<file path="config.mk">
export PLATFORM = ihp-sg13g2
export DESIGN_NAME = collision_scan_ctrl
export DESIGN_NICKNAME = d
export VERILOG_FILES = /design/src/rtl/collision_scan_ctrl_pkg.sv /design/src/rtl/collision_scan_ctrl_mux.sv /design/src/rtl/collision_scan_ctrl.sv
export SDC_FILE = /design/constraint.sdc
export NUM_CORES = 1
export LEC_CHECK = 0
export ABC_AREA = 1
export BUFFER_PORTS_ARGS = -buffer_cell sg13g2_buf_2
export CORE_MARGIN = 20
export CORE_UTILIZATION = 58
export DETAILED_ROUTE_END_ITERATION = 8
export HOLD_SLACK_MARGIN = 0.06
export PLACE_DENSITY = 0.86
export SLEW_MARGIN = 20
export SYNTH_ARGS = -nofsm -noshare
export SYNTH_HDL_FRONTEND = slang
export SYNTH_SLANG_ARGS = --single-unit
</file>
<file path="constraint.sdc">
create_clock -name CollisionScan_CLOCK_50 -period 1.6 [get_ports CollisionScan_CLOCK_50]
set_input_delay 0.16 -clock CollisionScan_CLOCK_50 [delete_from_list [all_inputs] [get_ports CollisionScan_CLOCK_50]]
set_output_delay 0.16 -clock CollisionScan_CLOCK_50 [all_outputs]
set_load 0.005 [all_outputs]
</file>
<file path="src/rtl/collision_scan_ctrl_pkg.sv">
// Shared definitions for the frog-vs-obstacle collision scan: state encoding,
// row width and scan-select width.
package collision_scan_ctrl_pkg;

  typedef enum logic [2:0] {
    IDLE  = 3'd0,
    FETCH = 3'd1,
    LATCH = 3'd2,
    SCAN  = 3'd3,
    DONE  = 3'd4
  } scan_state_t;

  localparam int COLS      = 8;
  localparam int SEL_WIDTH = 3;

  localparam logic [SEL_WIDTH-1:0] LAST_SEL = SEL_WIDTH'(COLS - 1);

endpackage

</file>
<file path="src/rtl/collision_scan_ctrl_mux.sv">
// 8:1 bit mux over an obstacle row word; select 0 is the leftmost column
// (bit 7), select 7 the rightmost (bit 0).
module Muxx81X (
  input  logic [7:0] data_in,
  input  logic [2:0] sel,
  output logic       bit_out
);

  assign bit_out = data_in[3'd7 - sel];

endmodule

</file>
<file path="src/rtl/collision_scan_ctrl.sv">
// Collision scan sequencer: fetches the frog's lane row, walks its eight
// columns through the bit mux and accumulates overlap with the frog footprint.
module collision_scan_ctrl
  import collision_scan_ctrl_pkg::*;
#(
  parameter int FROG_WIDTH     = 2,
  parameter int ROW_ADDR_WIDTH = 3
) (
  input  logic                      CollisionScan_CLOCK_50,
  input  logic                      CollisionScan_RESET_InHigh,
  input  logic                      CollisionScan_Start_In,
  input  logic [ROW_ADDR_WIDTH-1:0] CollisionScan_FrogRow_In,
  input  logic [2:0]                CollisionScan_FrogCol_In,
  output logic [ROW_ADDR_WIDTH-1:0] CollisionScan_RowAddr_Out,
  input  logic [7:0]                CollisionScan_RowData_In,
  output logic                      CollisionScan_Busy_Out,
  output logic                      CollisionScan_Done_Out,
  output logic                      CollisionScan_Collision_Out,
  output logic [2:0]                CollisionScan_HitCol_Out,
  output logic [1:0]                CollisionScan_HitCount_Out
);

  scan_state_t               state_q, state_d;
  logic [ROW_ADDR_WIDTH-1:0] row_addr;
  logic [2:0]                frog_col;
  logic [COLS-1:0]           row_reg;
  logic [SEL_WIDTH-1:0]      sel;
  logic                      collision;
  logic [2:0]                hit_col;
  logic [1:0]                hit_count;
  logic                      scan_bit;
  logic                      in_footprint;
  logic [3:0]                fp_lo, fp_hi, sel_ext;

  Muxx81X u_mux (
    .data_in (row_reg),
    .sel     (sel),
    .bit_out (scan_bit)
  );

  // Footprint bounds are widened to 4 bits so a footprint running past
  // column 7 simply stops there instead of wrapping back to column 0.
  assign sel_ext      = {1'b0, sel};
  assign fp_lo        = {1'b0, frog_col};
  assign fp_hi        = fp_lo + 4'(FROG_WIDTH - 1);
  assign in_footprint = (sel_ext >= fp_lo) && (sel_ext <= fp_hi);

  always_ff @(posedge CollisionScan_CLOCK_50 or posedge CollisionScan_RESET_InHigh) begin
    if (CollisionScan_RESET_InHigh) state_q <= IDLE;
    else                            state_q <= state_d;
  end

  always_comb begin
    state_d = state_q;
    case (state_q)
      IDLE:    if (CollisionScan_Start_In) state_d = FETCH;
      FETCH:   state_d = LATCH;
      LATCH:   state_d = SCAN;
      SCAN:    if (sel == LAST_SEL) state_d = DONE;
      DONE:    state_d = IDLE;
      default: state_d = IDLE;
    endcase
  end

  // Only the first overlapping column is recorded; later hits just count.
  always_ff @(posedge CollisionScan_CLOCK_50 or posedge CollisionScan_RESET_InHigh) begin
    if (CollisionScan_RESET_InHigh) begin
      row_addr  <= '0;
      frog_col  <= '0;
      row_reg   <= '0;
      sel       <= '0;
      collision <= 1'b0;
      hit_col   <= '0;
      hit_count <= '0;
    end else begin
      case (state_q)
        IDLE: begin
          if (CollisionScan_Start_In) begin
            row_addr  <= CollisionScan_FrogRow_In;
            frog_col  <= CollisionScan_FrogCol_In;
            collision <= 1'b0;
            hit_col   <= '0;
            hit_count <= '0;
          end
        end
        LATCH: begin
          row_reg <= CollisionScan_RowData_In;
          sel     <= '0;
        end
        SCAN: begin
          if (in_footprint && scan_bit) begin
            hit_count <= hit_count + 2'd1;
            if (!collision) begin
              collision <= 1'b1;
              hit_col   <= sel;
            end
          end
          if (sel != LAST_SEL) sel <= sel + 1'b1;
        end
        default: ;
      endcase
    end
  end

  assign CollisionScan_RowAddr_Out   = row_addr;
  assign CollisionScan_Busy_Out      = (state_q != IDLE);
  assign CollisionScan_Done_Out      = (state_q == DONE);
  assign CollisionScan_Collision_Out = collision;
  assign CollisionScan_HitCol_Out    = hit_col;
  assign CollisionScan_HitCount_Out  = hit_count;

endmodule

</file>
* Word level (Yosys, flattened, before mapping)
Index checks and enable logic that the tools add are counted.
Operators by class: $add $sub $neg 4, magnitude comparators 3, equal/unequal tests 11, muxes and demuxes 17, reductions and logical operators 11
Operators with widths (number):
- 3-bit two-way mux | 6
- 3-bit case mux with 2 select lines | 2
- 3-bit case mux with 4 select lines | 1
- 2-bit != test, second input constant | 5
- 3-bit by 2-bit == test with 1-bit output, second input constant | 2
- 3-bit == test, second input constant | 2
- 2-bit AND reduction | 3
- 3-bit by 1-bit adder with 4-bit output, second input constant | 1
- 3-bit by 4-bit <= comparator with 1-bit output | 1
- 3-bit by 4-bit < comparator with 1-bit output, second input constant | 1
- 2-bit two-way mux | 2
- 2-bit case mux with 2 select lines | 1
- 4-bit AND reduction | 1
- 2-bit nonzero test | 2
- 3-bit by 1-bit adder with 3-bit output, second input constant | 1
- 1-bit binary-select mux with 3-bit select | 1
- 3-bit by 1-bit == test with 1-bit output, second input constant | 1
- 3-bit >= comparator | 1
- 3-bit logical NOT | 1
- 1-bit two-way mux | 3
- 3-bit != test, second input constant | 1
- 3-bit AND reduction | 1
- 3-bit nonzero test | 1
- 3-bit subtractor, first input constant | 1
- other kinds (3) | 4
Word-level totals: bits in registers 26, input bits 17, word-level logic and storage cells 54

* Logic depth before layout (Yosys ltp)
depth in word-level cells 6, gate-level depth with buffers 12, mapped depth without buffers 11

* Cells and area by module
Synthesis repeated with hierarchy kept, for this count alone.
Unflattened totals: cells, all modules 148, area total of the unflattened synthesis 2382.3 µm²
By module, submodules not included:
- collision_scan_ctrl | instances 1, cells an instance 122, area each 2175.4 µm², sequential area each 1273.7 µm²
- Muxx81X | instances 1, cells an instance 26, area each 206.8 µm², sequential area each 0.0 µm²

* Least setup slack after synthesis
No wires, ideal clock.
kind reg-to-reg, start register sel[1], end register hit_col[1] (netlist: CollisionScan_HitCol_Out[1]), data arrival time 0.845 ns, slack 0.636 ns, cell stages (with the launch flop) 13, clock period less this slack 0.964 ns, path through dfrbpq_1 -> inv_4 -> nand2_1 -> nand2_1 -> nand2_1 -> nand2_2 -> nor2_2 -> nand3_1 -> buf_4 -> nand2_2 -> nand2_2 -> nand2_1 -> nand2_1
On the way: longest elaborated chain between the ends 6
RTL lines:
- start: declaration | line collision_scan_ctrl.sv:27 | logic [SEL_WIDTH-1:0] sel;
- start signal: assignment | line collision_scan_ctrl.sv:98 | if (sel != LAST_SEL) sel <= sel + 1'b1;
- 3-bit subtractor | line collision_scan_ctrl_mux.sv:9 | assign bit_out = data_in[3'd7 - sel];
- 1-bit binary-select mux with 3-bit select | line collision_scan_ctrl_mux.sv:9
- 1-bit two-way mux (implied by the code) | line collision_scan_ctrl_mux.sv:9
- 1-bit logical AND | line collision_scan_ctrl.sv:91 | if (in_footprint && scan_bit) begin
- 2-bit != test (no source line)
- 4-bit AND reduction (no source line)
- end signal: assignment | line collision_scan_ctrl.sv:95 | hit_col <= sel;
- end: declaration | line collision_scan_ctrl.sv:29 | logic [2:0] hit_col;
Parallel ways exist; a longest one is shown, timed or not. The select of a mux whose other input is x is not followed. A chain may end at the register's enable or synchronous reset.

* Worst setup path after layout
start register sel[0], end register hit_col[2] (netlist: CollisionScan_HitCol_Out[2])
On the way: longest elaborated chain between the ends 6
RTL lines (line):
- 3-bit subtractor | collision_scan_ctrl_mux.sv:9
- 1-bit binary-select mux with 3-bit select | collision_scan_ctrl_mux.sv:9
- 1-bit two-way mux (implied by the code) | collision_scan_ctrl_mux.sv:9
- 1-bit logical AND (*) | collision_scan_ctrl.sv:91
- 2-bit != test (no source line) (*)
- 4-bit AND reduction (no source line) (*)
Mark *: on every way between the ends. The rest lies on a longest branch, timed or not. The select of a mux whose other input is x is not followed.

==> flow_summary.toml <==
[synthesis]
synthTopCellsByArea = "dfrbpq_1 56%, mux2_1 10%, nand2_1 8.0%"
yosysWarnings = 1
syn_area_sq_um = 2270
netlist_instances = 129
synth_ff_type = "dfrbpq_1"
ys_ff_latch = 26
synthMostInstantiatedCell = "dfrbpq_1"
synth_commonest_cells = "26 x dfrbpq_1, 25 x nand2_1, 13 x mux2_1"
synth_top_cell_by_area = "dfrbpq_1"
ys_seq_area_frac = 0.560
yosysUniqueCellTypes = 19
synth_nets = 146
synth_area_per_cell_sq_um = 17.6
yosysTopAreaCellShare = 0.560

[grt]
grt_pass1_wl_microns = 6590
grt_max_degree = 9
globalRouteOverflowTotal = 0
track_usage = 0.0582
antenna_found_initial = 0
grt_pass1_vias = 1017

[detailed_routing]
dr_wl_metal4_microns = 122
wl_microns = 4000
drt_pass1_iterations = 4
drc = 0
final_antenna_net_count = 0
wl_metal2_microns = 2370
first_iter_violations = 113
vias = 989
wire_per_inst_microns = 24.0
wl_metal3_microns = 1510
avgViaCountPerCell = 5.92

[sta]
slew_violations = 0
fin_ws_ns = 0.294
worst_slew_pin_slew_ns = 0.275
final-setup-viol-count = 0
fmax_mhz = 766
fin_worst_skew_ns = 0.00952
report.final.hold_viol_count = 0
slew_headroom = 0.890
finalCritPeriodShare = 0.816
fin_crit_ns = 1.31
tns_ns = 0
rsz0062_at_grt = "false"
drv_fanout = 0

[power]
power.leakage_uw = 0.0718
p_per_area_nw_per_um2 = 902
peakVddDrop_v = 0.00718
power_uw = 2330

[critical_path]
worstPathMaxFanout = 7
cp.arrival_ns = 1.39
crit_required_ns = 1.69
reg2reg_depth = 12
critPathCaptureType = "register"
cp-start-kind = "register"
crit_type = "register to register"

[clock_network]
clk_latency_ns = 0.21
cts_setup_buffers = 0
cts_resized = 0
cts_sinks = 26
clock_path_buffers = 2
h-tree-depth = 2
cts_tree = "done"
path_clk_slew_ns = 0.07
hold_buffers = 0
cts-root-buf = "buf_2"
numCtsBuffers = 5

[floorplan]
rows = 15
start_util = 0.643
coreArea_sq_um = 3540
fp.dieArea_sq_um = 10500
ios = 28
die_w_microns = 103
well_tap_count = 0
die_h_microns = 103

[layout]
drive_gt1_frac = 0.269
largest_reg_flops = 8
layoutNonFillerInstCount = 167
finalNetCount = 184
utilization = 0.731
diodes = 0
area_growth_pct = 13.8

[status]
outcome = "finished, final reports clean"

[place]
numPortBuffers = 27
place_congestion = 0.493
pre_cts_slack_ns = 0.336
dp_cells = 160
place_hpwl_microns = 3310

[hold_path]
min_path_cells = 3
hp-class = "primary input to register"

[flow_run]
drv_cap = 0
report_power, final:
part / internal (uW) / total (uW) / switching [uW]
sequential: 1280 / 1420 / 140
combinational: 356 / 728 / 372
clock: 66.4 / 190 / 123
total: 1700 / 2330 / 635
through the flow:
stage | hold WS, ns | cell area (sq um)
after detailed placement | 0.293 | 2530
final | 0.118 | 2590
after floorplan | 0.259 | 2270
after CTS | 0.115 | 2590
after global placement | 0.275 | 2530
after global routing | 0.105 | 2590
layout make-up:
class                      instances  area [sq um]
fill                             179           951
inverter                          14          88.9
clock inverter                     2          10.9
timing repair buffer              34           296
multi-input combinational         86           873
sequential                        26          1270
clock buffer                       5          45.4
metal layers:
layer,share of wire,track usage,vias up
Metal1,-,-,516
Metal2,0.59,0.164,444
Metal3,0.38,0.0804,29
Metal4,0.030,0,0
Metal5,0,0,-
critical path, cell delays in order, from the launching register on:
cell and delay (ns):
dfrbpq_1 0.25, inv_4 0.05, buf_1 0.11, nand2_2 0.05, nand2_1 0.05, nand2_1 0.05, nand2_2 0.05, nor2_2 0.05
nand3_1 0.25, nand2_2 0.09, nand2_2 0.07, nand2_1 0.05, nand2_1 0.06
logic make-up (layout without fill, tap and decap cells):
group / Yosys count / count (layout) / synth area share
buffers and inverters: 17 / 55 / 0.0559
and+or+nand+nor: 62 / 62 / 0.234
AOI/OAI and AO/OA: 10 / 10 / 0.0399
DFF: 26 / 26 / 0.560
xor gates and xnor gates: 1 / 1 / 0.00638
muxes: 13 / 13 / 0.104
path summary, 6_finish.rpt:
path	start	end	slack [ns]
worst max-delay path	sel[0]$_DFFE_PP0P_	CollisionScan_HitCol_Out[2]$_DFFE_PP0P_	0.29
worst min-delay path	CollisionScan_FrogCol_In[2]	frog_col[2]$_DFFE_PP0P_	0.12
worst max register to register	sel[0]$_DFFE_PP0P_	CollisionScan_HitCol_Out[2]$_DFFE_PP0P_	0.29
worst min register to register	CollisionScan_HitCol_Out[0]$_DFFE_PP0P_	CollisionScan_HitCol_Out[0]$_DFFE_PP0P_	0.31
max in group asynchronous	CollisionScan_RESET_InHigh	state_q[0]$_DFFE_PP0P_	0.93
min in group asynchronous	CollisionScan_RESET_InHigh	frog_col[0]$_DFFE_PP0P_	0.24
cells in the final DEF (no fill, tap or decap):
master	instances
a21oi_1	3
buf_1	7
buf_2	32
dfrbpq_1	26
inv_1	13
inv_2	1
inv_4	2
mux2_1	13
nand2_1	25
nand2_2	6
nand2b_1	1
nand3_1	11
nand3b_1	3
nor2_1	8
nor2_2	4
nor2b_1	2
nor3_1	2
o21ai_1	7
xnor2_1	1
Note: power is estimated with default switching activity, not from simulation.
